==> config.mk <==
export PLATFORM = asap7
export DESIGN_NAME = alu_seq_ctrl
export DESIGN_NICKNAME = d
export VERILOG_FILES = /design/src/rtl/alu_seq_ctrl.sv
export SDC_FILE = /design/constraint.sdc
export NUM_CORES = 1
export LEC_CHECK = 0
export ABC_CLOCK_PERIOD_IN_PS = 360
export BUFFER_PORTS_ARGS = -buffer_cell BUFx2_ASAP7_75t_R
export CAP_MARGIN = 20
export CORE_ASPECT_RATIO = 0.8
export CORE_UTILIZATION = 45
export CORNER = BC
export CTS_BUF_LIST = BUFx4_ASAP7_75t_R BUFx8_ASAP7_75t_R
export DETAILED_ROUTE_END_ITERATION = 10
export PLACE_DENSITY = 0.7
export SYNTH_ARGS = -nofsm -noshare
export SYNTH_HDL_FRONTEND = slang
export SYNTH_SLANG_ARGS = --single-unit
==> constraint.sdc <==
# times in ps, capacitances in fF
create_clock -name clk -period 360 [get_ports clk]
set_clock_uncertainty 15 [all_clocks]
set_input_delay 18 -clock clk [delete_from_list [all_inputs] [get_ports clk]]
set_output_delay 18 -clock clk [all_outputs]
set_load 5 [all_outputs]
==> src/rtl/alu_seq_ctrl.sv <==
// Command sequencer owning the accumulator and carry flag C: accepts one command,
// strobes the shared ALU, waits ALU_LAT cycles, writes back and returns a response.
module alu_seq_ctrl #(
  parameter int ALU_LAT = 1  // legal range 1..15
) (
  input  logic       clk,
  input  logic       rst,
  input  logic       cmd_valid,
  output logic       cmd_ready,
  input  logic [3:0] cmd_op,
  input  logic [7:0] cmd_data,
  input  logic       cmd_cin,
  input  logic       cmd_chain,
  output logic [7:0] alu_a,
  output logic [7:0] alu_b,
  output logic [3:0] alu_op,
  output logic       alu_cin,
  output logic       alu_ce,
  input  logic [7:0] alu_result,
  input  logic       alu_cout,
  output logic       rsp_valid,
  input  logic       rsp_ready,
  output logic [7:0] rsp_data,
  output logic       rsp_cout,
  output logic       rsp_zero,
  output logic       rsp_err,
  output logic [7:0] acc
);

  localparam logic [3:0] OP_CMP   = 4'd3;
  localparam logic [3:0] OP_BCMP  = 4'd5;
  localparam logic [3:0] OP_LAST  = 4'd9;
  localparam logic [3:0] OP_LOAD  = 4'd10;
  localparam logic [3:0] OP_CLEAR = 4'd11;

  typedef enum logic [1:0] {IDLE, ISSUE, WAIT, RESP} state_t;

  state_t     state;
  logic [3:0] wait_cnt;
  logic       c_flag;

  // The carry reported with a response is always the flag value after that command.
  assign rsp_cout = c_flag;

  always_ff @(posedge clk) begin
    if (rst) begin
      state     <= IDLE;
      wait_cnt  <= '0;
      c_flag    <= 1'b0;
      acc       <= '0;
      cmd_ready <= 1'b0;
      alu_a     <= '0;
      alu_b     <= '0;
      alu_op    <= '0;
      alu_cin   <= 1'b0;
      alu_ce    <= 1'b0;
      rsp_valid <= 1'b0;
      rsp_data  <= '0;
      rsp_zero  <= 1'b0;
      rsp_err   <= 1'b0;
    end else begin
      case (state)
        IDLE: begin
          // cmd_ready is held low for the first cycle out of reset.
          if (!cmd_ready) begin
            cmd_ready <= 1'b1;
          end else if (cmd_valid) begin
            cmd_ready <= 1'b0;
            rsp_err   <= 1'b0;
            if (cmd_op <= OP_LAST) begin
              alu_a   <= acc;
              alu_b   <= cmd_data;
              alu_op  <= cmd_op;
              alu_cin <= cmd_chain ? c_flag : cmd_cin;
              alu_ce  <= 1'b1;
              state   <= ISSUE;
            end else begin
              rsp_valid <= 1'b1;
              state     <= RESP;
              if (cmd_op == OP_LOAD) begin
                acc      <= cmd_data;
                rsp_data <= cmd_data;
                rsp_zero <= (cmd_data == 8'd0);
              end else if (cmd_op == OP_CLEAR) begin
                acc      <= '0;
                c_flag   <= 1'b0;
                rsp_data <= '0;
                rsp_zero <= 1'b1;
              end else begin
                rsp_err  <= 1'b1;
                rsp_data <= acc;
                rsp_zero <= (acc == 8'd0);
              end
            end
          end
        end

        ISSUE: begin
          alu_ce   <= 1'b0;
          wait_cnt <= 4'(ALU_LAT - 1);
          state    <= WAIT;
        end

        WAIT: begin
          if (wait_cnt == 4'd0) begin
            // Compares only touch the carry; everything else also writes the accumulator.
            rsp_data  <= alu_result;
            rsp_zero  <= (alu_result == 8'd0);
            c_flag    <= alu_cout;
            if (alu_op != OP_CMP && alu_op != OP_BCMP) begin
              acc <= alu_result;
            end
            rsp_valid <= 1'b1;
            state     <= RESP;
          end else begin
            wait_cnt <= wait_cnt - 4'd1;
          end
        end

        RESP: begin
          if (rsp_ready) begin
            rsp_valid <= 1'b0;
            cmd_ready <= 1'b1;
            state     <= IDLE;
          end
        end

        default: state <= IDLE;
      endcase
    end
  end

endmodule

==> impl_metrics.tcl, run 1 <==
set metrics [dict create \
    cts.sinks 49 \
    worstMarginPinSlew_ps 83.14 \
    top_usage_layer "M2" \
    endpoint "acc[5]$_SDFFE_PP0P_" \
    pwr-share-seq_pct 45.9 \
    p_switching_mw 0.1840 \
    rrSetupSlack_ps 81 \
    fmax_mhz 3579 \
    synthArstFlopShare_pct 0 \
    clockRootBuffer "BUFx4" \
    irDropWorstVdd_mv 3.315 \
    grt_overflow 0 \
    reg2regPathDepth 5 \
    crit_required_ps 376 \
    synthSimpleGateAreaFrac_pct 19.56 \
    swShare_pct 34.39 \
    core_um2 78.64 \
    final.setup.tns_ps 0 \
    syn-instance-count 303 \
    worstSetupPathType "reg2reg" \
    synth-seq-area-share_pct 39.04 \
    power_leakage_nw 27.86 \
    yosys_register_bits 49 \
    routabilityCongestion 0.5567 \
    grt_pass1_wl_um 1298 \
    fp-row-count 29 \
    p_clk_share_pct 20.3 \
    ys.flop_type "DFFHQNx1" \
    ys_warn_count 1 \
    post_drt_wl_per_cell_um 1.718 \
    cts_max_path_buffers 2 \
    drive_above_1_share_pct 41.03 \
    grt_max_degree 27 \
    drc 0 \
    vias 3033 \
    num_io_pins 70 \
    crit_chain "INVx2 > AND2x2 > AOI21x1 > OR3x1 > OAI22x1" \
    vias_per_cell 6.523 \
    grt_pass1_vias 2840 \
    layout-area-overhead-vs-synth_pct 25.38 \
    port_buffers 69 \
    period_share_pct 77.61 \
    grt_util_all_layers_pct 8.201 \
    insertion_delay_ps 43 \
    setup_violations 0 \
    dr.pass1.iters 4 \
    slew_headroom_pct 74.02 \
    htreeDepth 2 \
    start_util_pct 46.53 \
    avgSynthCellArea_um2 0.1208 \
    synth_adder_area_share_pct 0 \
    critPathLaunchType "flop" \
    gr-usage-m3_pct 15.50 \
    min_period_ps 279.4 \
    netlist_area_um2 36.60 \
    cts_tree "done" \
    crit_slowest_cell "DFFHQNx1" \
    reg2reg_from "state[1]$_SDFFE_PP0P_" \
    wl_um 799 \
    worstHoldPathType "in2reg" \
    cts_buffers 5 \
    hp-start "alu_result[3]" \
    grtUsagem2_pct 19.62 \
    synth_nets 330 \
    path_max_fanout 22 \
    antenna_cells 0 \
    crit_arrival_ps 295 \
    post_cts_resized 0 \
    reg2reg_to "acc[5]$_SDFFE_PP0P_" \
    cpPeakStageDelay_ps 65 \
    dieArea_um2 121.6 \
    final_cell_mix "110 x BUFx2, 70 x INVx1, 49 x DFFHQNx1, 28 x OA211x2, 27 x AO21x1" \
    drt-initial-drc-count 123 \
    synth-compound-area-share_pct 28.88 \
    status "finished, final reports clean" \
    layout_commonest_cell "BUFx2" \
    post-cts-setup-buffer-count 0 \
    nets 433 \
    synth_cell_type_count 30 \
    m4_usage_pct 2.553 \
    cp-end-kind "flop" \
    path_clk_slew_ps 21 \
    power.total_mw 0.5351 \
    path_delay_family "simple AND/OR/NAND/NOR gates" \
    pwr_density_cell_mw_per_mm2 11660 \
    drv_slew 0 \
    synth_comb_area_leader "compound AO/OA/AOI/OAI gates" \
    internal-power_mw 0.3511 \
    critPathLaunch "state[1]$_SDFFE_PP0P_" \
    rsz0062_at_grt "no" \
    p_comb_share_pct 33.8 \
    dpl.hpwl_um 612.9 \
    path_buf_inv 1 \
    path_depth 5 \
    antenna_left 0 \
    fp.dieW_um 12.08 \
    maxCapViolCount 0 \
    finalHoldViolCount 0 \
    synth_xor_area_share_pct 0.4382 \
    die_y_um 10.07 \
]
power groups by stage:
stage / clock network (mW) / registers (mW) / logic [mW]
global route: 0.116 / 0.247 / 0.189
CTS: 0.109 / 0.246 / 0.182
global placement: 0 / 0.254 / 0.170
floorplan: 0 / 0.249 / 0.145
detailed placement: 0 / 0.254 / 0.171
finish: 0.108 / 0.246 / 0.181
routing by layer:
layer | part of all wire, % | up-vias | wire length (µm)
M7 | 0 | - | 0
M2 | 41 | 1578 | 331
M4 | 9.3 | 40 | 74
M1 | - | 1235 | -
M6 | 0 | 0 | 0
M5 | 3.1 | 0 | 25
M3 | 46 | 180 | 367
what timing repair did:
item / CTS / global route
setup endpoints to repair: 0 / 0
hold buffers: 41 / 0
hold endpoints to repair: 39 / 0
worst reg2reg max path: stages, from the launching register on:
cell and delay [ps]:
DFFHQNx1 65, INVx2 23, AND2x2 44, AOI21x1 46
OR3x1 53, OAI22x1 20
through the flow:
stage                     util [%]  setup slack (ps)  cell area [µm²]  hold slack (ps)  cells
after global placement       53.62             92.80            42.17            25.36    416
after global routing         58.34             71.11            45.88           0.2413    465
final                        58.34             80.61            45.88           0.3528    465
after CTS                    58.34             81.45            45.88           0.2107    465
after detailed placement     53.62             86.76            42.17            25.21    416
after floorplan                  -             164.4            36.60            6.602    303
registers in the layout (all words and copies together) (netlist names):
name       cells
acc            8
alu_a          8
alu_b          8
alu_ce         1
alu_cin        1
alu_op         4
cmd_ready      1
rsp_cout       1
rsp_data       8
rsp_err        1
rsp_valid      1
rsp_zero       1
state          2
wait_cnt       4
cell families after synthesis:
family,after synthesis
AOI/OAI and AO/OA,93
xor gates and xnor gates,1
buffers and inverters,87
DFF,49
and+or+nand+nor,73
cells in the mapped netlist (2+ instances only):
cell type	n	area share [%]
AOI21x1	15	4.8
AOI211x1	4	1.9
NAND2x1	19	4.5
OA211x2	28	8.9
INVx2	2	0.32
AND2x2	6	1.4
AO21x1	27	6.5
AND3x1	14	3.3
OA21x2	7	2.0
OR3x1	9	2.2
BUFx2	7	1.4
BUFx3	7	1.7
NOR2x1	4	0.96
INVx1	70	8.4
AND4x1	3	0.84
DFFHQNx1	49	39
OR5x1	9	2.9
OAI22x1	8	3.2
OR4x1	4	1.1
worst min path at each step:
| stage | cells past startpoint | slack (ps) | end |
|---|---|---|---|
| final | 5 | 0.4 | acc[3]$_SDFFE_PP0P_ |
| after global routing | 4 | 0.2 | rsp_valid$_SDFFE_PP0P_ |
| after CTS | 5 | 0.2 | acc[3]$_SDFFE_PP0P_ |
| after detailed placement | 1 | 25 | alu_cin$_SDFFE_PP0P_ |
| after global placement | 1 | 25 | alu_ce$_SDFFE_PP0P_ |
| after floorplan | 2 | 7 | state[1]$_SDFFE_PP0P_ |
area by class of cell:
type / count / area (µm²)
Tap cell: 58 / 1.691
Multi-Input combinational cell: 167 / 17.89
Fill cell: 462 / 32.76
Clock inverter: 2 / 0.1166
Clock buffer: 6 / 0.6124
Inverter: 72 / 3.178
Sequential cell: 49 / 14.29
Timing Repair Buffer: 111 / 8.106
Power figures use the tool's default switching activity.
==> inputs of run 2 (changes only) <==
--- a/config.mk
+++ b/config.mk
@@ -5,7 +5,7 @@
 export SDC_FILE = /design/constraint.sdc
 export NUM_CORES = 1
 export LEC_CHECK = 0
-export ABC_CLOCK_PERIOD_IN_PS = 360
+export ABC_CLOCK_PERIOD_IN_PS = 255
 export BUFFER_PORTS_ARGS = -buffer_cell BUFx2_ASAP7_75t_R
 export CAP_MARGIN = 20
 export CORE_ASPECT_RATIO = 0.8
@@ -13,7 +13,7 @@
 export CORNER = BC
 export CTS_BUF_LIST = BUFx4_ASAP7_75t_R BUFx8_ASAP7_75t_R
 export DETAILED_ROUTE_END_ITERATION = 10
-export PLACE_DENSITY = 0.7
+export PLACE_DENSITY = 0.73
 export SYNTH_ARGS = -nofsm -noshare
 export SYNTH_HDL_FRONTEND = slang
 export SYNTH_SLANG_ARGS = --single-unit
==> constraint.sdc (replaced) <==
# times in ps, capacitances in fF
create_clock -name clk -period 255 [get_ports clk]
set_clock_uncertainty 15 [all_clocks]
set_input_delay 12.75 -clock clk [delete_from_list [all_inputs] [get_ports clk]]
set_output_delay 12.75 -clock clk [all_outputs]
set_load 5 [all_outputs]
==> run 2 against run 1 <==
Effect of this change: the flow now finishes with violations (negative hold slack); highest routed layer unchanged; critical path type unchanged; critical path depth increased by 2; final cell count rose by 1.9%; hold slack lost 0.46 ps; largest cell class unchanged.
==> impl_metrics.tcl, run 2 (synthesis gave the netlist of run 1 again) <==
set metrics [dict create \
    violations "negative hold slack" \
    cts_tree "done" \
    min_period_ps 239.8 \
    cts.sinks 49 \
    path_clk_slew_ps 20 \
    rsz0062_at_grt "no" \
    grt_overflow 0 \
    clockRootBuffer "BUFx4" \
    cp-end-kind "flop" \
    post_cts_resized 0 \
    placed_area_um2 42.34 \
    fp-row-count 29 \
    dr.pass1.iters 4 \
    layout_commonest_cell "BUFx2" \
    multi_input_area_um2 17.89 \
    cts_max_path_buffers 2 \
    vias 3044 \
    routabilityCongestion 0.5690 \
    finalHoldViolCount 1 \
    path_buf_inv 2 \
    fp.dieW_um 12.08 \
    reg2reg_to "alu_cin$_SDFFE_PP0P_" \
    reg2regPathDepth 7 \
    critPathLaunch "state[1]$_SDFFE_PP0P_" \
    antenna_left 0 \
    maxCapViolCount 0 \
    grt_pass1_wl_um 1291 \
    min_to "cmd_ready$_SDFFE_PP0P_" \
    dpl.hpwl_um 608.5 \
    slew_headroom_pct 70.42 \
    htreeDepth 2 \
    drt-initial-drc-count 101 \
    drv_slew 0 \
    antenna_cells 0 \
    min_path_cells 4 \
    status "finished with violations" \
    post-place-cells 418 \
    rrSetupSlack_ps 15 \
    drc 0 \
    crit_path_frequent_cell "BUFx2" \
    core_um2 78.64 \
    nets 442 \
    n_fill_cell 410 \
    post-cts-setup-buffer-count 0 \
    worstMarginPinSlew_ps 94.67 \
    num_io_pins 70 \
    pwr_density_cell_mw_per_mm2 16310 \
    dieArea_um2 121.6 \
    crit_slowest_cell "DFFHQNx1" \
    final_cells 474 \
    critPathLaunchType "flop" \
    cpPeakStageDelay_ps 65 \
    irDropWorstVdd_mv 5.017 \
    crit_arrival_ps 261 \
    port_buffers 69 \
    wl_um 786 \
    path_delay_family "simple AND/OR/NAND/NOR gates" \
    vias_per_cell 6.422 \
    worstHoldPathType "in2reg" \
    layout-area-overhead-vs-synth_pct 27.25 \
    drive_above_1_share_pct 42.31 \
    reg2reg_from "state[1]$_SDFFE_PP0P_" \
    insertion_delay_ps 43 \
    cts_buffers 5 \
    setup_violations 0 \
    crit_required_ps 276 \
    whs_ps -0.1060 \
    grt_pass1_vias 2854 \
    grt_max_degree 27 \
    hp-start "rsp_ready" \
    final_cell_mix "117 x BUFx2, 70 x INVx1, 49 x DFFHQNx1, 28 x OA211x2, 27 x AO21x1" \
    power_leakage_nw 28.35 \
    crit_chain "NAND2x2 > NOR2x2 > AND2x4 > OA211x2 > BUFx2 > AOI211x1 > BUFx2" \
    path_max_fanout 26 \
    grt_util_all_layers_pct 8.085 \
    die_y_um 10.07 \
    path_depth 7 \
    final_cell_area_um2 46.57 \
    start_util_pct 46.53 \
    final.setup.tns_ps 0 \
    layout.area.seq_um2 14.29 \
    period_share_pct 94.03 \
    worstSetupPathType "reg2reg" \
    post_drt_wl_per_cell_um 1.658 \
    fmax_mhz 4171 \
]
==> run 2: cell count changes in the layout (fill, tap and decap cells not counted), sizes merged <==
cell and delta:
BUF +9
==> run 2: layout make-up <==
type / count / share of cell area, %
Inverter: 72 / 6.825
Clock inverter: 2 / 0.2505
Tap cell: 58 / 3.632
Timing Repair Buffer: 120 / 18.88
Clock buffer: 6 / 1.315
Sequential cell: 49 / 30.68
Multi-Input combinational cell: 167 / 38.42
==> run 2: where the power goes <==
part / total (mW) / switching, mW / internal, mW
logic: 0.260 / 0.147 / 0.113
clock network: 0.152 / 0.0929 / 0.0592
registers: 0.347 / 0.0198 / 0.327
total: 0.760 / 0.260 / 0.499
==> run 2: how the worst max path moves through the flow <==
stage                                   to  slack (ps)
floorplan           alu_op[2]$_SDFFE_PP0P_          59
global placement       acc[7]$_SDFFE_PP0P_          39
detailed placement     acc[5]$_SDFFE_PP0P_          37
CTS                   alu_cin$_SDFFE_PP0P_          15
global route          alu_cin$_SDFFE_PP0P_          10
finish                alu_cin$_SDFFE_PP0P_          15
==> run 2: worst min-delay path: cells and delay by family <==
family / cells / cell delay [ps]
buffers and inverters: 2 / 24
AOI/OAI and AO/OA: 2 / 34
==> run 2: repair_timing <==
item	4_1_cts	5_1_grt
hold buffers	47	1
endpoints found under the setup margin	0	0
endpoints found under the hold margin	40	1
==> run 2: routing by layer <==
layer  wire (µm)  GRT usage [%]  up-vias
M4            95          3.232       38
M2           316          18.70     1532
M3           343          15.14      221
M7             0              0        -
M6             0              0        0
M5            30          2.376        0
M1             -              -     1253
==> run 2: per-stage QoR <==
step	hold WS, ps	utilization (%)	power (mW)	setup WS, ps
4_1_cts	0.2451	59.12	0.7603	15.38
3_3_place_gp	22.23	53.84	0.6008	39.25
2_1_floorplan	1.352	-	0.5559	59.40
3_5_place_dp	22.34	53.84	0.6020	36.52
5_1_grt	0.1792	59.21	0.7799	9.708
6_report	-0.1060	59.21	0.7596	15.22
==> inputs of run 3 (changes only) <==
--- a/config.mk
+++ b/config.mk
@@ -12,6 +12,7 @@
 export CORE_UTILIZATION = 45
 export CORNER = BC
 export CTS_BUF_LIST = BUFx4_ASAP7_75t_R BUFx8_ASAP7_75t_R
+export CTS_CLUSTER_DIAMETER = 5
 export DETAILED_ROUTE_END_ITERATION = 10
 export PLACE_DENSITY = 0.73
 export SYNTH_ARGS = -nofsm -noshare
==> constraint.sdc (replaced) <==
# times in ps, capacitances in fF
create_clock -name clk -period 255 [get_ports clk]
set_clock_uncertainty 15 [all_clocks]
set_input_delay 25.5 -clock clk [delete_from_list [all_inputs] [get_ports clk]]
set_output_delay 25.5 -clock clk [all_outputs]
set_load 0.5 [all_outputs]
==> run 3 against run 2 <==
Effect of this change: total power down 6.3%; sequential power hardly changed; highest routed layer unchanged; the flow now finishes without violations; final cell count down 6.3%; critical path type unchanged; fmax grew 3.6%; register-to-register slack improved by 8 ps; wire length fell by 1.7%; largest cell class unchanged; hold slack better by 1.2 ps; critical path depth decreased by 1.
==> impl_metrics.tcl, run 3 (synthesis gave the netlist of run 1 again) <==
set metrics [dict create \
    status "finished, final reports clean" \
    fin_util_pct 56.41 \
    path_max_fanout 26 \
    cts_tree "done" \
    start_util_pct 46.53 \
    path_buf_inv 1 \
    power.total_mw 0.7117 \
    p_switching_mw 0.2282 \
    path_delay_family "simple AND/OR/NAND/NOR gates" \
    pwr-share-seq_pct 48.7 \
    grt_max_degree 27 \
    rsz0062_at_grt "no" \
    die_y_um 10.07 \
    pwr_density_cell_mw_per_mm2 16040 \
    drive_above_1_share_pct 37.82 \
    p_clk_share_pct 21.4 \
    vias 2986 \
    worstMarginPinSlew_ps 76.66 \
    cts_buffers 5 \
    routabilityCongestion 0.5662 \
    post_cts_resized 0 \
    fmax_mhz 4320 \
    whs_ps 1.056 \
    dpl.hpwl_um 610.9 \
    port_buffers 69 \
    insertion_delay_ps 44 \
    worstSetupPathType "reg2reg" \
    vias_per_cell 6.725 \
    nets 412 \
    drt-initial-drc-count 66 \
    finalHoldViolCount 0 \
    dieArea_um2 121.6 \
    drc 0 \
    clockRootBuffer "BUFx4" \
    dr.pass1.iters 4 \
    setup_violations 0 \
    route.m4.wl_um 96 \
    antenna_cells 0 \
    dp_slack_ps 35.92 \
    cts_hold_buffers 18 \
    fp-row-count 29 \
    swShare_pct 32.07 \
    core_um2 78.64 \
    min_period_ps 231.5 \
    period_share_pct 90.78 \
    wl_m2_um 323 \
    fp.dieW_um 12.08 \
    layout_commonest_cell "BUFx2" \
    final_cell_area_um2 44.37 \
    cp-end-kind "flop" \
    crit_required_ps 271 \
    cpPeakStageDelay_ps 65 \
    final_cell_mix "87 x BUFx2, 70 x INVx1, 49 x DFFHQNx1, 28 x OA211x2, 27 x AO21x1" \
    drv_slew 0 \
    crit_chain "NAND2x2 > NOR2x2 > AND2x4 > OA211x2 > BUFx2 > AOI211x1" \
    grt_overflow 0 \
    worstHoldPathType "in2reg" \
    p_comb_share_pct 29.9 \
    antenna_left 0 \
    cts_max_path_buffers 2 \
    crit_arrival_ps 248 \
    cts.sinks 49 \
    grt_util_all_layers_pct 7.900 \
    htreeDepth 2 \
    internal-power_mw 0.4835 \
    slew_headroom_pct 76.04 \
    num_io_pins 70 \
    grt_pass1_vias 2715 \
    wl_um 773 \
    final.setup.tns_ps 0 \
    placed_area_um2 42.34 \
    post_drt_wl_per_cell_um 1.741 \
    post-place-cells 418 \
    grt_pass1_wl_um 1256 \
    irDropWorstVdd_mv 4.791 \
    power_leakage_nw 26.95 \
    maxCapViolCount 0 \
    crit_slowest_cell "DFFHQNx1" \
    layout-area-overhead-vs-synth_pct 21.23 \
    final_cells 444 \
    critPathLaunchType "flop" \
    m3WireLength_um 324 \
    post-cts-setup-buffer-count 0 \
    final.setup.worst_slack_ps 23.50 \
    path_clk_slew_ps 22 \
]
[run 3: changes by cell type in the layout (fill, tap and decap cells not counted), sizes merged]
cell	change
BUF	-31
INV	+1
[run 3: layer usage]
metal | share of wire [%] | track usage (%) | vias up
M1 | - | - | 1193
M2 | 42 | 19.31 | 1556
M3 | 42 | 13.98 | 203
M4 | 12 | 3.200 | 34
M5 | 3.8 | 2.166 | 0
M6 | 0 | 0 | 0
M7 | 0 | 0 | -
[run 3: power groups by stage]
stage          registers (mW)  clock network [mW]  logic, mW
6_report                0.346               0.152      0.213
5_1_grt                 0.348               0.161      0.224
4_1_cts                 0.347               0.153      0.214
3_5_place_dp            0.359                   0      0.207
3_3_place_gp            0.359                   0      0.207
2_1_floorplan           0.351                   0      0.169
[run 3: final cells by class]
cell class	count	area, µm²
Fill cell	474	34.28
Multi-Input combinational cell	167	17.89
Sequential cell	49	14.29
Timing Repair Buffer	90	6.605
Inverter	72	3.178
Tap cell	58	1.691
Clock buffer	5	0.5103
Clock inverter	3	0.2041
[run 3: final timing paths]
check	startpoint	end	slack (ps)	cells past startpoint
hold / removal	cmd_data[1]	alu_b[1]$_SDFFE_PP0P_	1	4
setup / recovery	state[1]$_SDFFE_PP0P_	alu_cin$_SDFFE_PP0P_	24	6
hold reg to reg	alu_ce$_SDFFE_PP0P_	alu_ce$_SDFFE_PP0P_	26	1
setup reg to reg	state[1]$_SDFFE_PP0P_	alu_cin$_SDFFE_PP0P_	24	6
[run 3: worst min-delay path, cell delays in order]
cell,delay (ps)
BUFx2,10
INVx1,7
NAND2x1,6
OA211x2,23
